--- src/rtl/longframe_pkg.sv ---
// Shared definitions for the long-frame strobe generator and receiver.
package longframe_pkg;
  localparam int LF_FRAME_LEN = 256;
  localparam int LF_DELAY     = 8;

  typedef enum logic [1:0] {
    HUNT,
    CHECK,
    LOCKED
  } lf_state_e;
endpackage

--- src/rtl/longframe_slot_ctr.sv ---
// Modulo-FRAME_LEN slot counter with synchronous clear, enable, wrap flag and look-ahead value.
import longframe_pkg::*;

module longframe_slot_ctr #(
  parameter int FRAME_LEN = LF_FRAME_LEN,
  parameter int CW        = $clog2(FRAME_LEN)
) (
  input  logic          clk_i,
  input  logic          rst_i,
  input  logic          clr_i,
  input  logic          en_i,
  output logic [CW-1:0] cnt_o,
  output logic [CW-1:0] nxt_o,
  output logic          wrap_o
);
  logic [CW-1:0] cnt_q, cnt_d;

  assign wrap_o = (cnt_q == CW'(FRAME_LEN - 1));
  assign nxt_o  = wrap_o ? '0 : cnt_q + 1'b1;
  assign cnt_o  = cnt_q;

  always_comb begin
    cnt_d = cnt_q;
    if (clr_i)     cnt_d = '0;
    else if (en_i) cnt_d = nxt_o;
  end

  always_ff @(posedge clk_i) begin
    if (rst_i) cnt_q <= '0;
    else       cnt_q <= cnt_d;
  end
endmodule

--- src/rtl/longframe_sync_rx.sv ---
// Long-frame strobe synchroniser: hunt for a rise, verify LOCK_FRAMES frames, then flywheel.
// Define LONGFRAME_SYNC_RX_STATS_EN to add the err_count and lock_count statistics outputs.
import longframe_pkg::*;

module longframe_sync_rx #(
  parameter int FRAME_LEN   = LF_FRAME_LEN,
  parameter int DELAY       = LF_DELAY,
  parameter int LOCK_FRAMES = 2,
  parameter int MISS_FRAMES = 3,
  parameter int CW          = $clog2(FRAME_LEN)
) (
  input  logic          clk,
  input  logic          rst,
  input  logic          strb,
  output logic          frame_start,
  output logic [CW-1:0] slot_cnt,
  output logic          locked,
  output logic          sync_err
`ifdef LONGFRAME_SYNC_RX_STATS_EN
  ,
  output logic [15:0]   err_count,
  output logic [7:0]    lock_count
`endif
);
  localparam int GW = $clog2(LOCK_FRAMES + 1);
  localparam int MW = $clog2(MISS_FRAMES + 1);

  lf_state_e     state_q, state_d;
  logic          strb_q;
  logic          fs_q, fs_d;
  logic          err_q, err_d;
  logic          locked_q;
  logic          mis_q, mis_d;
  logic [GW-1:0] good_q, good_d;
  logic [MW-1:0] miss_q, miss_d;
  logic          clr, en, rise, mm, eof;
  logic [CW-1:0] nxt;
  logic          wrap;

  longframe_slot_ctr #(
    .FRAME_LEN (FRAME_LEN),
    .CW        (CW)
  ) u_slot (
    .clk_i  (clk),
    .rst_i  (rst),
    .clr_i  (clr),
    .en_i   (en),
    .cnt_o  (slot_cnt),
    .nxt_o  (nxt),
    .wrap_o (wrap)
  );

  // nxt is the slot of the sample being taken at this edge when the counter advances.
  assign rise = strb & ~strb_q;
  assign mm   = (strb != (nxt < CW'(DELAY)));
  assign eof  = (nxt == CW'(FRAME_LEN - 1));

  always_comb begin
    state_d = state_q;
    clr     = 1'b0;
    en      = 1'b0;
    fs_d    = 1'b0;
    err_d   = 1'b0;
    mis_d   = mis_q;
    good_d  = good_q;
    miss_d  = miss_q;
    unique case (state_q)
      HUNT: begin
        clr = 1'b1;
        if (rise) begin
          state_d = CHECK;
          fs_d    = 1'b1;
          good_d  = '0;
          mis_d   = 1'b0;
        end
      end
      CHECK: begin
        if (mm) begin
          // An early rise re-aligns straight into a fresh frame instead of hunting again.
          err_d  = 1'b1;
          clr    = 1'b1;
          good_d = '0;
          mis_d  = 1'b0;
          if (rise) fs_d = 1'b1;
          else      state_d = HUNT;
        end else begin
          en   = 1'b1;
          fs_d = wrap;
          if (eof) begin
            if (int'(good_q) < LOCK_FRAMES) good_d = good_q + 1'b1;
            if (int'(good_q) + 1 >= LOCK_FRAMES) begin
              state_d = LOCKED;
              miss_d  = '0;
            end
          end
        end
      end
      LOCKED: begin
        en    = 1'b1;
        fs_d  = wrap;
        mis_d = wrap ? mm : (mis_q | mm);
        if (eof) begin
          if (mis_q | mm) begin
            err_d = 1'b1;
            if (int'(miss_q) < MISS_FRAMES) miss_d = miss_q + 1'b1;
            if (int'(miss_q) + 1 >= MISS_FRAMES) state_d = HUNT;
          end else begin
            miss_d = '0;
          end
        end
      end
      default: state_d = HUNT;
    endcase
  end

  // locked follows the state one sample late so it rises with the first flywheel frame_start.
  always_ff @(posedge clk) begin
    if (rst) begin
      state_q  <= HUNT;
      strb_q   <= 1'b0;
      fs_q     <= 1'b0;
      err_q    <= 1'b0;
      locked_q <= 1'b0;
      mis_q    <= 1'b0;
      good_q   <= '0;
      miss_q   <= '0;
    end else begin
      state_q  <= state_d;
      strb_q   <= strb;
      fs_q     <= fs_d;
      err_q    <= err_d;
      locked_q <= (state_q == LOCKED);
      mis_q    <= mis_d;
      good_q   <= good_d;
      miss_q   <= miss_d;
    end
  end

  assign frame_start = fs_q;
  assign sync_err    = err_q;
  assign locked      = locked_q;

`ifdef LONGFRAME_SYNC_RX_STATS_EN
  logic [15:0] err_cnt_q;
  logic [7:0]  lock_cnt_q;

  always_ff @(posedge clk) begin
    if (rst) begin
      err_cnt_q  <= '0;
      lock_cnt_q <= '0;
    end else begin
      if (err_d && (err_cnt_q != 16'hFFFF)) err_cnt_q <= err_cnt_q + 1'b1;
      if ((state_q != LOCKED) && (state_d == LOCKED) && (lock_cnt_q != 8'hFF))
        lock_cnt_q <= lock_cnt_q + 1'b1;
    end
  end

  assign err_count  = err_cnt_q;
  assign lock_count = lock_cnt_q;
`endif
endmodule
--- config.mk ---
export PLATFORM = asap7
export DESIGN_NAME = longframe_sync_rx
export DESIGN_NICKNAME = d
export VERILOG_FILES = /design/src/rtl/longframe_pkg.sv /design/src/rtl/longframe_slot_ctr.sv /design/src/rtl/longframe_sync_rx.sv
export SDC_FILE = /design/constraint.sdc
export NUM_CORES = 1
export LEC_CHECK = 0
export BUFFER_PORTS_ARGS = -buffer_cell BUFx2_ASAP7_75t_R
export CAP_MARGIN = 20
export CORE_AREA = 0.8 0.8 6.5 6.7
export CORNER = TC
export DETAILED_ROUTE_END_ITERATION = 10
export DIE_AREA = 0 0 7.3 7.5
export PLACE_DENSITY_LB_ADDON = 0.25
export SETUP_SLACK_MARGIN = 40.0
export SYNTH_ARGS = -nofsm -noshare
export SYNTH_HDL_FRONTEND = slang
export SYNTH_SLANG_ARGS = --single-unit
--- constraint.sdc ---
# times in ps, capacitances in fF
create_clock -name clk -period 398 [get_ports clk]
set_input_delay 119.4 -clock clk [delete_from_list [all_inputs] [get_ports clk]]
set_output_delay 119.4 -clock clk [all_outputs]
set_load 2 [all_outputs]
==> results of run 1 <==
## path summary, 6_finish.rpt
| kind | end | slack [ps] | from | cells past startpoint |
|---|---|---|---|---|
| setup / recovery | u_slot.cnt_o[7] | 51 | u_slot.cnt_o[3] | 6 |
| hold / removal | good_q[1] | 60 | good_q[1] | 1 |
| setup reg to reg | u_slot.cnt_o[7] | 51 | u_slot.cnt_o[3] | 6 |
| hold reg to reg | good_q[1] | 60 | good_q[1] | 1 |
## synthesized netlist by cell type
library cell and count:
BUFx6f_ASAP7_75t_R 2, OA211x2_ASAP7_75t_R 8, NAND3x1_ASAP7_75t_R 1, DFFHQNx1_ASAP7_75t_R 19, NOR3x1_ASAP7_75t_R 3, OA31x2_ASAP7_75t_R 1, AO221x1_ASAP7_75t_R 1, OR2x2_ASAP7_75t_R 3
AND2x2_ASAP7_75t_R 14, INVx1_ASAP7_75t_R 20, OAI21x1_ASAP7_75t_R 3, AO21x1_ASAP7_75t_R 10, OAI22x1_ASAP7_75t_R 1, OR5x1_ASAP7_75t_R 2, OR3x1_ASAP7_75t_R 7, NAND2x1_ASAP7_75t_R 5
XNOR2x2_ASAP7_75t_R 2, OR3x2_ASAP7_75t_R 1, AO22x1_ASAP7_75t_R 1, AND3x1_ASAP7_75t_R 11, OR4x1_ASAP7_75t_R 4, AOI211x1_ASAP7_75t_R 1, BUFx2_ASAP7_75t_R 3, OA22x2_ASAP7_75t_R 1
NOR2x1_ASAP7_75t_R 2, AND3x2_ASAP7_75t_R 1, AND5x1_ASAP7_75t_R 1, AO32x1_ASAP7_75t_R 4, AOI21x1_ASAP7_75t_R 5, OA21x2_ASAP7_75t_R 11, BUFx3_ASAP7_75t_R 1
## metrics by stage
stage,std cells,utilization [%],cell area (um2)
2_1_floorplan,149,-,17.9
3_3_place_gp,200,61.1,19.7
3_5_place_dp,200,61.1,19.7
4_1_cts,204,62.0,19.9
5_1_grt,204,62.0,19.9
6_report,204,62.0,19.9
## worst max-delay path, stage by stage, from the launching register on
cell	delay [ps]
DFFHQNx1_ASAP7_75t_R	75
OR5x1_ASAP7_75t_R	85
OR3x1_ASAP7_75t_R	47
AND3x1_ASAP7_75t_R	24
OR3x1_ASAP7_75t_R	34
AOI21x1_ASAP7_75t_R	34
AND3x1_ASAP7_75t_R	35
## power groups by stage
stage / combinational [mW] / sequential [mW] / clock (mW)
floorplan: 0.0135 / 0.0608 / 0
global placement: 0.0157 / 0.0613 / 0
detailed placement: 0.0158 / 0.0613 / 0
CTS: 0.0159 / 0.0588 / 0.0280
global route: 0.0167 / 0.0588 / 0.0296
finish: 0.0160 / 0.0588 / 0.0279
## cells by family after synthesis
family | Yosys count | synth area share [%]
AO/OA/AOI/OAI | 47 | 29.6
XOR/XNOR | 2 | 1.79
buffers and inverters | 26 | 8.22
flip-flops | 19 | 30.9
AND/OR/NAND/NOR | 55 | 29.5
## flip-flops by register name (all words and copies together) (netlist names)
register,cells
miss_q,2
frame_start,1
locked,1
u_slot.cnt_o,8
good_q,2
mis_q,1
sync_err,1
state_q,2
strb_q,1
## layout make-up
cell class	count	area (um2)	area share, %
Tap cell	42	1.22	6.14
Multi-Input combinational cell	104	10.9	54.6
Clock buffer	4	0.292	1.46
Inverter	20	0.875	4.39
Timing Repair Buffer	15	1.12	5.63
Sequential cell	19	5.54	27.8
## routing by layer
metal  vias to the layer above  wire, um
M3                          85       165
M6                           0         0
M1                         557         -
M4                          14        31
M7                           -         0
M5                           0         8
M2                         755       128
==> flow_results.xml, run 1 <==
<?xml version="1.0" encoding="UTF-8"?>
<metrics>
  <group name="place">
    <metric name="port_buffers" unit="">13</metric>
    <metric name="globalplace.congestion" unit="">0.487</metric>
    <metric name="place_hpwl" unit="um">254</metric>
    <metric name="post_placement_worst_setup_slack" unit="ps">51.9</metric>
  </group>
  <group name="worst_setup_path">
    <metric name="criticalPathCategory" unit="">flip-flop to flip-flop</metric>
    <metric name="data_arrival_time_of_the_critical_path" unit="ps">382</metric>
    <metric name="crit_path_max_fanout" unit="">9</metric>
    <metric name="timing.critical_path.to_type" unit="">flip-flop</metric>
    <metric name="worstPathRequired" unit="ps">433</metric>
    <metric name="start_kind" unit="">flip-flop</metric>
  </group>
  <group name="yosys">
    <metric name="count_of_warnings_emitted_by_yosys" unit="">1</metric>
    <metric name="synth_area_leader_cell" unit="">DFFHQNx1_ASAP7_75t_R</metric>
    <metric name="synth_cells" unit="">149</metric>
    <metric name="synth-seq-area-share" unit="%">30.9</metric>
    <metric name="syn_area" unit="um2">17.9</metric>
    <metric name="syn_nets" unit="">152</metric>
    <metric name="synth_top_cell_area_share" unit="%">30.9</metric>
    <metric name="synth.distinct_cells" unit="">31</metric>
    <metric name="yosys_register_bits" unit="">19</metric>
    <metric name="syn_area_per_cell" unit="um2">0.120</metric>
    <metric name="yosys-top-cells-area" unit="">DFFHQNx1_ASAP7_75t_R 31%, AND2x2_ASAP7_75t_R 6.8%, OA21x2_ASAP7_75t_R 6.3%</metric>
  </group>
  <group name="hold_path">
    <metric name="worstHoldPathType" unit="">flip-flop to flip-flop</metric>
  </group>
  <group name="global_routing">
    <metric name="number_of_global_route_vias_before_repair" unit="">1250</metric>
    <metric name="grt_first_pass_wirelength" unit="um">555</metric>
    <metric name="largest_net_degree_at_the_start_of_global_routing" unit="">13</metric>
    <metric name="gr-usage-m2" unit="%">18.3</metric>
    <metric name="use_m3" unit="%">15.6</metric>
    <metric name="grt_use_m4" unit="%">1.99</metric>
    <metric name="groute.usage.overall" unit="%">7.84</metric>
    <metric name="globalRoute.totalOverflow" unit="">0</metric>
    <metric name="gr-max-usage-layer" unit="">M2</metric>
  </group>
  <group name="route">
    <metric name="drt-total-wl" unit="um">334</metric>
    <metric name="starting_drc_count_in_detailed_routing" unit="">16</metric>
    <metric name="route.detailed.wl_per_inst" unit="um">1.64</metric>
    <metric name="first_pass_iters" unit="">2</metric>
    <metric name="vias" unit="">1411</metric>
    <metric name="drc" unit="">0</metric>
    <metric name="antenna_violating_nets_post_route" unit="">0</metric>
    <metric name="drt-vias-per-instance" unit="">6.92</metric>
  </group>
  <group name="power">
    <metric name="power_frac_comb" unit="%">15.6</metric>
    <metric name="swShare" unit="%">27.2</metric>
    <metric name="ir_worst_vdd" unit="V">0.00288</metric>
    <metric name="power.static_leakage" unit="nW">18.8</metric>
    <metric name="total_power_after_layout" unit="mW">0.103</metric>
    <metric name="share_seq_of_total_power" unit="%">57.2</metric>
    <metric name="powerDensity" unit="nW/um2">5150</metric>
    <metric name="clkPwrFrac" unit="%">27.2</metric>
    <metric name="cell_internal_pwr" unit="mW">0.0747</metric>
    <metric name="total_net_switching_power" unit="mW">0.0279</metric>
  </group>
  <group name="sta">
    <metric name="timing.final.ws_setup" unit="ps">51.4</metric>
    <metric name="final-setup-viol-count" unit="">0</metric>
    <metric name="final_worst_path_period_need" unit="ps">347</metric>
    <metric name="hold_viol_final" unit="">0</metric>
    <metric name="max-slew-margin-rel" unit="%">75.5</metric>
    <metric name="achievable-frequency" unit="MHz">2880</metric>
    <metric name="fin_worst_hold_slack" unit="ps">59.6</metric>
    <metric name="totalNegativeSetupSlack" unit="ps">0</metric>
    <metric name="unrepaired_setup_endpoints_after_global_routing" unit="">no</metric>
    <metric name="maxSlewViolCount" unit="">0</metric>
    <metric name="worstMarginPinSlew" unit="ps">78.5</metric>
    <metric name="post-route-period-util" unit="%">87.1</metric>
    <metric name="fin_skew" unit="ps">3.52</metric>
  </group>
  <group name="floorplanning">
    <metric name="die_area" unit="um2">54.8</metric>
    <metric name="chipHeight" unit="um">7.50</metric>
    <metric name="placementRows" unit="">21</metric>
    <metric name="core_region_area" unit="um2">32.1</metric>
    <metric name="initial_core_util" unit="%">55.7</metric>
    <metric name="io_pins" unit="">14</metric>
    <metric name="fp.dieW" unit="um">7.30</metric>
  </group>
  <group name="finish">
    <metric name="layout.cells.most_common_list" unit="">20 x INVx1_ASAP7_75t_R, 19 x DFFHQNx1_ASAP7_75t_R, 17 x BUFx2_ASAP7_75t_R</metric>
    <metric name="antenna_cells_inserted" unit="">0</metric>
    <metric name="mostFrequentLayoutCell" unit="">INVx1_ASAP7_75t_R</metric>
    <metric name="filler_cell_count" unit="">182</metric>
    <metric name="layout-drive-gt1-share" unit="%">37.7</metric>
    <metric name="area.growth.synth_to_final" unit="%">11.4</metric>
    <metric name="fin_nets" unit="">166</metric>
  </group>
  <group name="clock_network">
    <metric name="numClockSinks" unit="">19</metric>
    <metric name="cts_setup_buffers" unit="">0</metric>
    <metric name="numCtsBuffers" unit="">3</metric>
    <metric name="cts_buffer_depth" unit="">2</metric>
    <metric name="clock_latency" unit="ps">46</metric>
    <metric name="cts_tree" unit="">built</metric>
    <metric name="cts.hold.buffers_added" unit="">0</metric>
    <metric name="h_tree_lvl_count" unit="">1</metric>
    <metric name="cts-root-buf" unit="">BUFx2_ASAP7_75t_R</metric>
    <metric name="clk_pin_slew_worst_paths" unit="ps">33</metric>
    <metric name="cts_repair_resize_count" unit="">0</metric>
  </group>
  <group name="run_status">
    <metric name="result_of_the_run" unit="">finished clean</metric>
  </group>
  <group name="run">
    <metric name="max_cap_viol_count" unit="">0</metric>
  </group>
</metrics>
Power figures use the tool's default switching activity.
==> run 2, diff against run 1 <==
--- a/config.mk
+++ b/config.mk
@@ -7,10 +7,11 @@
 export LEC_CHECK = 0
 export BUFFER_PORTS_ARGS = -buffer_cell BUFx2_ASAP7_75t_R
 export CAP_MARGIN = 20
-export CORE_AREA = 0.8 0.8 6.5 6.7
+export CORE_AREA = 0.8 0.8 6.4 6.6
 export CORNER = TC
+export CTS_BUF_LIST = BUFx4_ASAP7_75t_R
 export DETAILED_ROUTE_END_ITERATION = 10
-export DIE_AREA = 0 0 7.3 7.5
+export DIE_AREA = 0 0 7.2 7.4
 export PLACE_DENSITY_LB_ADDON = 0.25
 export SETUP_SLACK_MARGIN = 40.0
 export SYNTH_ARGS = -nofsm -noshare
==> flow_results.xml, run 2 (synthesized netlist as in run 1, its figures left out) <==
<?xml version="1.0" encoding="UTF-8"?>
<metrics>
  <group name="run_status">
    <metric name="result_of_the_run" unit="">finished clean</metric>
  </group>
  <group name="floorplanning">
    <metric name="io_pins" unit="">14</metric>
    <metric name="fp.dieW" unit="um">7.20</metric>
    <metric name="core_region_area" unit="um2">31.5</metric>
    <metric name="initial_core_util" unit="%">56.8</metric>
    <metric name="placementRows" unit="">21</metric>
    <metric name="chipHeight" unit="um">7.40</metric>
    <metric name="die_area" unit="um2">53.3</metric>
  </group>
  <group name="route">
    <metric name="route.detailed.wl_per_inst" unit="um">1.60</metric>
    <metric name="m2Wirelength" unit="um">113</metric>
    <metric name="routed-wl-m4" unit="um">24</metric>
    <metric name="wl_m3" unit="um">179</metric>
    <metric name="starting_drc_count_in_detailed_routing" unit="">49</metric>
    <metric name="vias" unit="">1377</metric>
    <metric name="drc" unit="">0</metric>
    <metric name="first_pass_iters" unit="">2</metric>
    <metric name="top_layer" unit="">M5</metric>
    <metric name="drt-total-wl" unit="um">328</metric>
    <metric name="antenna_violating_nets_post_route" unit="">0</metric>
    <metric name="drt-vias-per-instance" unit="">6.72</metric>
  </group>
  <group name="worst_setup_path">
    <metric name="crit_path_cell_trace" unit="">OR5x1 -&gt; OA21x2 -&gt; OA211x2 -&gt; OR3x2 -&gt; AO21x1 -&gt; OA211x2</metric>
    <metric name="critical_path.slowest_cell" unit="">OR5x1_ASAP7_75t_R</metric>
    <metric name="data_arrival_time_of_the_critical_path" unit="ps">392</metric>
    <metric name="launching_point_of_the_worst_reg2reg_path" unit="">u_slot.cnt_o[1]</metric>
    <metric name="worstPathRequired" unit="ps">446</metric>
    <metric name="startpoint" unit="">u_slot.cnt_o[1]</metric>
    <metric name="criticalPathCategory" unit="">flip-flop to flip-flop</metric>
    <metric name="start_kind" unit="">flip-flop</metric>
    <metric name="critical_path.most_common_cell" unit="">OA211x2_ASAP7_75t_R</metric>
    <metric name="timing.critical_path.buf_inv" unit="">0</metric>
    <metric name="crit_path_max_fanout" unit="">9</metric>
    <metric name="path_delay_family" unit="">compound AO/OA/AOI/OAI gates</metric>
    <metric name="crit_path_max_incr_delay" unit="ps">81</metric>
    <metric name="timing.critical_path.to_type" unit="">flip-flop</metric>
  </group>
  <group name="clock_network">
    <metric name="clk_pin_slew_worst_paths" unit="ps">22</metric>
    <metric name="h_tree_lvl_count" unit="">1</metric>
    <metric name="cts_tree" unit="">built</metric>
    <metric name="numClockSinks" unit="">19</metric>
    <metric name="cts.hold.buffers_added" unit="">0</metric>
    <metric name="cts-root-buf" unit="">BUFx4_ASAP7_75t_R</metric>
    <metric name="cts_repair_resize_count" unit="">0</metric>
    <metric name="cts_buffer_depth" unit="">2</metric>
    <metric name="clock_latency" unit="ps">52</metric>
    <metric name="numCtsBuffers" unit="">3</metric>
    <metric name="cts_setup_buffers" unit="">0</metric>
  </group>
  <group name="finish">
    <metric name="utilization" unit="%">63.9</metric>
    <metric name="finalInstanceArea" unit="um2">20.1</metric>
    <metric name="layout.cells.most_common_list" unit="">20 x INVx1_ASAP7_75t_R, 19 x DFFHQNx1_ASAP7_75t_R, 14 x AND2x2_ASAP7_75t_R</metric>
    <metric name="layout.area.seq" unit="um2">5.54</metric>
    <metric name="filler_cell_count" unit="">182</metric>
    <metric name="antenna_cells_inserted" unit="">0</metric>
    <metric name="area.growth.synth_to_final" unit="%">12.5</metric>
    <metric name="fin_nets" unit="">167</metric>
    <metric name="largest_register_ff_count" unit="">8</metric>
    <metric name="layout-drive-gt1-share" unit="%">38.0</metric>
    <metric name="mostFrequentLayoutCell" unit="">INVx1_ASAP7_75t_R</metric>
    <metric name="area_used_by_multi_input_combinational_logic" unit="um2">10.9</metric>
  </group>
  <group name="sta">
    <metric name="post-route-period-util" unit="%">86.3</metric>
    <metric name="unrepaired_setup_endpoints_after_global_routing" unit="">no</metric>
    <metric name="max-slew-margin-rel" unit="%">75.5</metric>
    <metric name="final_worst_path_period_need" unit="ps">344</metric>
    <metric name="fin_worst_hold_slack" unit="ps">60.9</metric>
    <metric name="hold_viol_final" unit="">0</metric>
    <metric name="final-setup-viol-count" unit="">0</metric>
    <metric name="maxSlewViolCount" unit="">0</metric>
    <metric name="fin_skew" unit="ps">2.68</metric>
    <metric name="timing.final.ws_setup" unit="ps">54.4</metric>
    <metric name="totalNegativeSetupSlack" unit="ps">0</metric>
    <metric name="achievable-frequency" unit="MHz">2910</metric>
    <metric name="worstMarginPinSlew" unit="ps">78.3</metric>
  </group>
  <group name="place">
    <metric name="postPlaceCellArea" unit="um2">19.7</metric>
    <metric name="post_placement_worst_setup_slack" unit="ps">52.9</metric>
    <metric name="globalplace.congestion" unit="">0.486</metric>
    <metric name="place_hpwl" unit="um">258</metric>
    <metric name="port_buffers" unit="">13</metric>
  </group>
  <group name="power">
    <metric name="power.static_leakage" unit="nW">19.2</metric>
    <metric name="ir_worst_vdd" unit="V">0.00389</metric>
    <metric name="powerDensity" unit="nW/um2">5490</metric>
  </group>
  <group name="run">
    <metric name="max_cap_viol_count" unit="">0</metric>
  </group>
  <group name="global_routing">
    <metric name="number_of_global_route_vias_before_repair" unit="">1293</metric>
    <metric name="globalRoute.totalOverflow" unit="">0</metric>
    <metric name="grt_first_pass_wirelength" unit="um">552</metric>
    <metric name="groute.usage.overall" unit="%">8.32</metric>
    <metric name="largest_net_degree_at_the_start_of_global_routing" unit="">11</metric>
  </group>
  <group name="hold_path">
    <metric name="holdCritStartpoint" unit="">good_q[1]</metric>
    <metric name="worstHoldPathType" unit="">flip-flop to flip-flop</metric>
  </group>
</metrics>
[run 2: cell count changes in the layout (fill, tap and decap cells not counted)]
cell and delta:
BUFx2_ASAP7_75t_R -4, BUFx4_ASAP7_75t_R +4, BUFx3_ASAP7_75t_R +1
[run 2: per-layer routing]
metal / track usage (%) / vias to the layer above
M2: 15.8 / 738
M4: 2.17 / 13
M3: 19.3 / 67
M6: 0 / 0
M1: - / 559
M7: 0 / -
M5: 3.05 / 0
[run 2: cell type report]
| class | instances | share of cell area [%] |
|---|---|---|
| Clock buffer | 4 | 2.03 |
| Inverter | 20 | 4.34 |
| Multi-Input combinational cell | 104 | 54.1 |
| Sequential cell | 19 | 27.5 |
| Tap cell | 42 | 6.08 |
| Timing Repair Buffer | 16 | 6.01 |
[run 2: worst paths after layout]
path | slack [ps] | cells past startpoint | end
setup / recovery | 54 | 6 | u_slot.cnt_o[4]
hold / removal | 61 | 1 | good_q[1]
setup reg to reg | 54 | 6 | u_slot.cnt_o[4]
hold reg to reg | 61 | 1 | good_q[1]
[run 2: power breakdown]
| part | internal, mW | total (mW) | switching [mW] |
|---|---|---|---|
| logic | 0.00700 | 0.0158 | 0.00876 |
| registers | 0.0576 | 0.0589 | 0.00127 |
| clock network | 0.0181 | 0.0360 | 0.0179 |
| total | 0.0827 | 0.111 | 0.0279 |
[run 2: per-stage QoR]
stage | cells | power (mW)
after global placement | 201 | 0.0768
after CTS | 205 | 0.111
after floorplan | 149 | 0.0743
after global routing | 205 | 0.114
after detailed placement | 201 | 0.0769
final | 205 | 0.111
==> run 3, diff against run 2 <==
==> constraint.sdc (replaced) <==
# times in ps, capacitances in fF
create_clock -name clk -period 398 [get_ports clk]
set_input_delay 79.6 -clock clk [delete_from_list [all_inputs] [get_ports clk]]
set_output_delay 79.6 -clock clk [all_outputs]
set_load 2 [all_outputs]
==> flow_results.xml, run 3 (synthesized netlist as in run 1, its figures left out) <==
<?xml version="1.0" encoding="UTF-8"?>
<metrics>
  <group name="finish">
    <metric name="area.growth.synth_to_final" unit="%">11.5</metric>
    <metric name="layout.cells.most_common_list" unit="">20 x INVx1_ASAP7_75t_R, 19 x DFFHQNx1_ASAP7_75t_R, 14 x AND2x2_ASAP7_75t_R</metric>
    <metric name="filler_cell_count" unit="">186</metric>
    <metric name="utilization" unit="%">63.3</metric>
    <metric name="mostFrequentLayoutCell" unit="">INVx1_ASAP7_75t_R</metric>
    <metric name="fin_nets" unit="">165</metric>
    <metric name="layout-drive-gt1-share" unit="%">37.3</metric>
    <metric name="largest_register_ff_count" unit="">8</metric>
    <metric name="antenna_cells_inserted" unit="">0</metric>
  </group>
  <group name="route">
    <metric name="starting_drc_count_in_detailed_routing" unit="">47</metric>
    <metric name="routed-wl-m4" unit="um">23</metric>
    <metric name="vias" unit="">1327</metric>
    <metric name="route.detailed.wl_per_inst" unit="um">1.55</metric>
    <metric name="first_pass_iters" unit="">3</metric>
    <metric name="drt-total-wl" unit="um">314</metric>
    <metric name="drc" unit="">0</metric>
    <metric name="m2Wirelength" unit="um">115</metric>
    <metric name="drt-vias-per-instance" unit="">6.54</metric>
    <metric name="wl_m3" unit="um">164</metric>
    <metric name="antenna_violating_nets_post_route" unit="">0</metric>
  </group>
  <group name="run_status">
    <metric name="result_of_the_run" unit="">finished clean</metric>
  </group>
  <group name="worst_setup_path">
    <metric name="timing.critical_path.to_type" unit="">flip-flop</metric>
    <metric name="crit_path_cell_trace" unit="">OR5x1 -&gt; OR3x1 -&gt; AND3x1 -&gt; OR3x1 -&gt; AOI21x1 -&gt; AND3x1</metric>
    <metric name="reg2regPathDepth" unit="">6</metric>
    <metric name="criticalPathCategory" unit="">flip-flop to flip-flop</metric>
    <metric name="start_kind" unit="">flip-flop</metric>
    <metric name="crit_path_max_incr_delay" unit="ps">84</metric>
    <metric name="cp.depth" unit="">6</metric>
    <metric name="crit_path_max_fanout" unit="">9</metric>
    <metric name="crit_end" unit="">u_slot.cnt_o[6]</metric>
    <metric name="path_delay_family" unit="">simple AND/OR/NAND/NOR gates</metric>
    <metric name="timing.critical_path.buf_inv" unit="">0</metric>
    <metric name="worst_reg2reg_path_endpoint" unit="">u_slot.cnt_o[6]</metric>
    <metric name="worstPathRequired" unit="ps">440</metric>
    <metric name="launching_point_of_the_worst_reg2reg_path" unit="">u_slot.cnt_o[3]</metric>
    <metric name="startpoint" unit="">u_slot.cnt_o[3]</metric>
    <metric name="critical_path.slowest_cell" unit="">OR5x1_ASAP7_75t_R</metric>
    <metric name="data_arrival_time_of_the_critical_path" unit="ps">382</metric>
    <metric name="worst-r2r-setup-slack" unit="ps">57</metric>
  </group>
  <group name="sta">
    <metric name="fin_skew" unit="ps">3.27</metric>
    <metric name="hold_viol_final" unit="">0</metric>
    <metric name="worstMarginPinSlew" unit="ps">109</metric>
    <metric name="max-slew-margin-rel" unit="%">65.8</metric>
    <metric name="post-route-period-util" unit="%">85.6</metric>
    <metric name="final-setup-viol-count" unit="">0</metric>
    <metric name="unrepaired_setup_endpoints_after_global_routing" unit="">no</metric>
    <metric name="final_worst_path_period_need" unit="ps">341</metric>
    <metric name="timing.final.ws_setup" unit="ps">57.5</metric>
    <metric name="achievable-frequency" unit="MHz">2940</metric>
    <metric name="totalNegativeSetupSlack" unit="ps">0</metric>
    <metric name="maxSlewViolCount" unit="">0</metric>
  </group>
  <group name="global_routing">
    <metric name="largest_net_degree_at_the_start_of_global_routing" unit="">13</metric>
    <metric name="groute.usage.overall" unit="%">8.17</metric>
    <metric name="grt_first_pass_wirelength" unit="um">550</metric>
    <metric name="number_of_global_route_vias_before_repair" unit="">1298</metric>
    <metric name="globalRoute.totalOverflow" unit="">0</metric>
  </group>
  <group name="floorplanning">
    <metric name="core_region_area" unit="um2">31.5</metric>
    <metric name="io_pins" unit="">14</metric>
    <metric name="die_area" unit="um2">53.3</metric>
    <metric name="chipHeight" unit="um">7.40</metric>
    <metric name="initial_core_util" unit="%">56.8</metric>
    <metric name="placementRows" unit="">21</metric>
    <metric name="fp.dieW" unit="um">7.20</metric>
  </group>
  <group name="clock_network">
    <metric name="cts_tree" unit="">built</metric>
    <metric name="cts-root-buf" unit="">BUFx4_ASAP7_75t_R</metric>
    <metric name="clock_latency" unit="ps">53</metric>
    <metric name="cts_repair_resize_count" unit="">0</metric>
    <metric name="clk_pin_slew_worst_paths" unit="ps">23</metric>
    <metric name="numClockSinks" unit="">19</metric>
    <metric name="cts_buffer_depth" unit="">2</metric>
    <metric name="h_tree_lvl_count" unit="">1</metric>
    <metric name="cts.hold.buffers_added" unit="">0</metric>
    <metric name="numCtsBuffers" unit="">3</metric>
    <metric name="cts_setup_buffers" unit="">0</metric>
  </group>
  <group name="power">
    <metric name="ir_worst_vdd" unit="V">0.00359</metric>
    <metric name="power.static_leakage" unit="nW">18.8</metric>
    <metric name="powerDensity" unit="nW/um2">5440</metric>
  </group>
  <group name="run">
    <metric name="max_cap_viol_count" unit="">0</metric>
  </group>
  <group name="place">
    <metric name="place_hpwl" unit="um">248</metric>
    <metric name="post_placement_worst_setup_slack" unit="ps">55.2</metric>
    <metric name="globalplace.congestion" unit="">0.490</metric>
    <metric name="port_buffers" unit="">13</metric>
  </group>
  <group name="hold_path">
    <metric name="worstHoldPathType" unit="">input pin to flip-flop</metric>
  </group>
</metrics>
==> run 3: worst min path at each step <==
stage,start,to,slack [ps],cells after the start
after CTS,rst,miss_q[1],42,2
final,rst,miss_q[1],43,2
after floorplan,good_q[1],good_q[1],57,1
after detailed placement,good_q[1],good_q[1],61,1
after global placement,good_q[1],good_q[1],60,1
after global routing,rst,miss_q[1],42,2
==> run 3: power by group <==
group / internal [mW] / switching (mW) / total (mW) / leakage (nW)
combinational: 0.00700 / 0.00863 / 0.0156 / 14.2
sequential: 0.0576 / 0.00134 / 0.0589 / 4.18
clock: 0.0149 / 0.0191 / 0.0340 / 0.460
==> run 3: metal layers <==
| layer | vias up | track usage (%) | part of all wire [%] |
|---|---|---|---|
| M7 | - | 0 | 0 |
| M6 | 0 | 0 | 0 |
| M5 | 0 | 3.13 | 3.5 |
| M4 | 12 | 2.41 | 7.3 |
| M3 | 64 | 18.0 | 52 |
| M2 | 696 | 16.2 | 37 |
| M1 | 555 | - | - |
==> run 3: final cells by class <==
type                       instances  area [um2]  area share (%)
timing repair buffer              14        1.04            5.19
inverter                          20       0.875            4.38
tap                               42        1.22            6.14
clock buffer                       3       0.306            1.53
clock inverter                     1      0.0875           0.438
sequential                        19        5.54            27.8
multi-input combinational        104        10.9            54.6
==> run 3: metrics by stage <==
step           cell area, um2  cells  total power, mW  hold WS, ps
6_report                 20.0    203            0.109         43.4
2_1_floorplan            17.9    149           0.0743         57.1
3_5_place_dp             19.6    199           0.0769         60.7
5_1_grt                  20.0    203            0.112         42.4
3_3_place_gp             19.6    199           0.0769         60.0
4_1_cts                  20.0    203            0.110         42.1
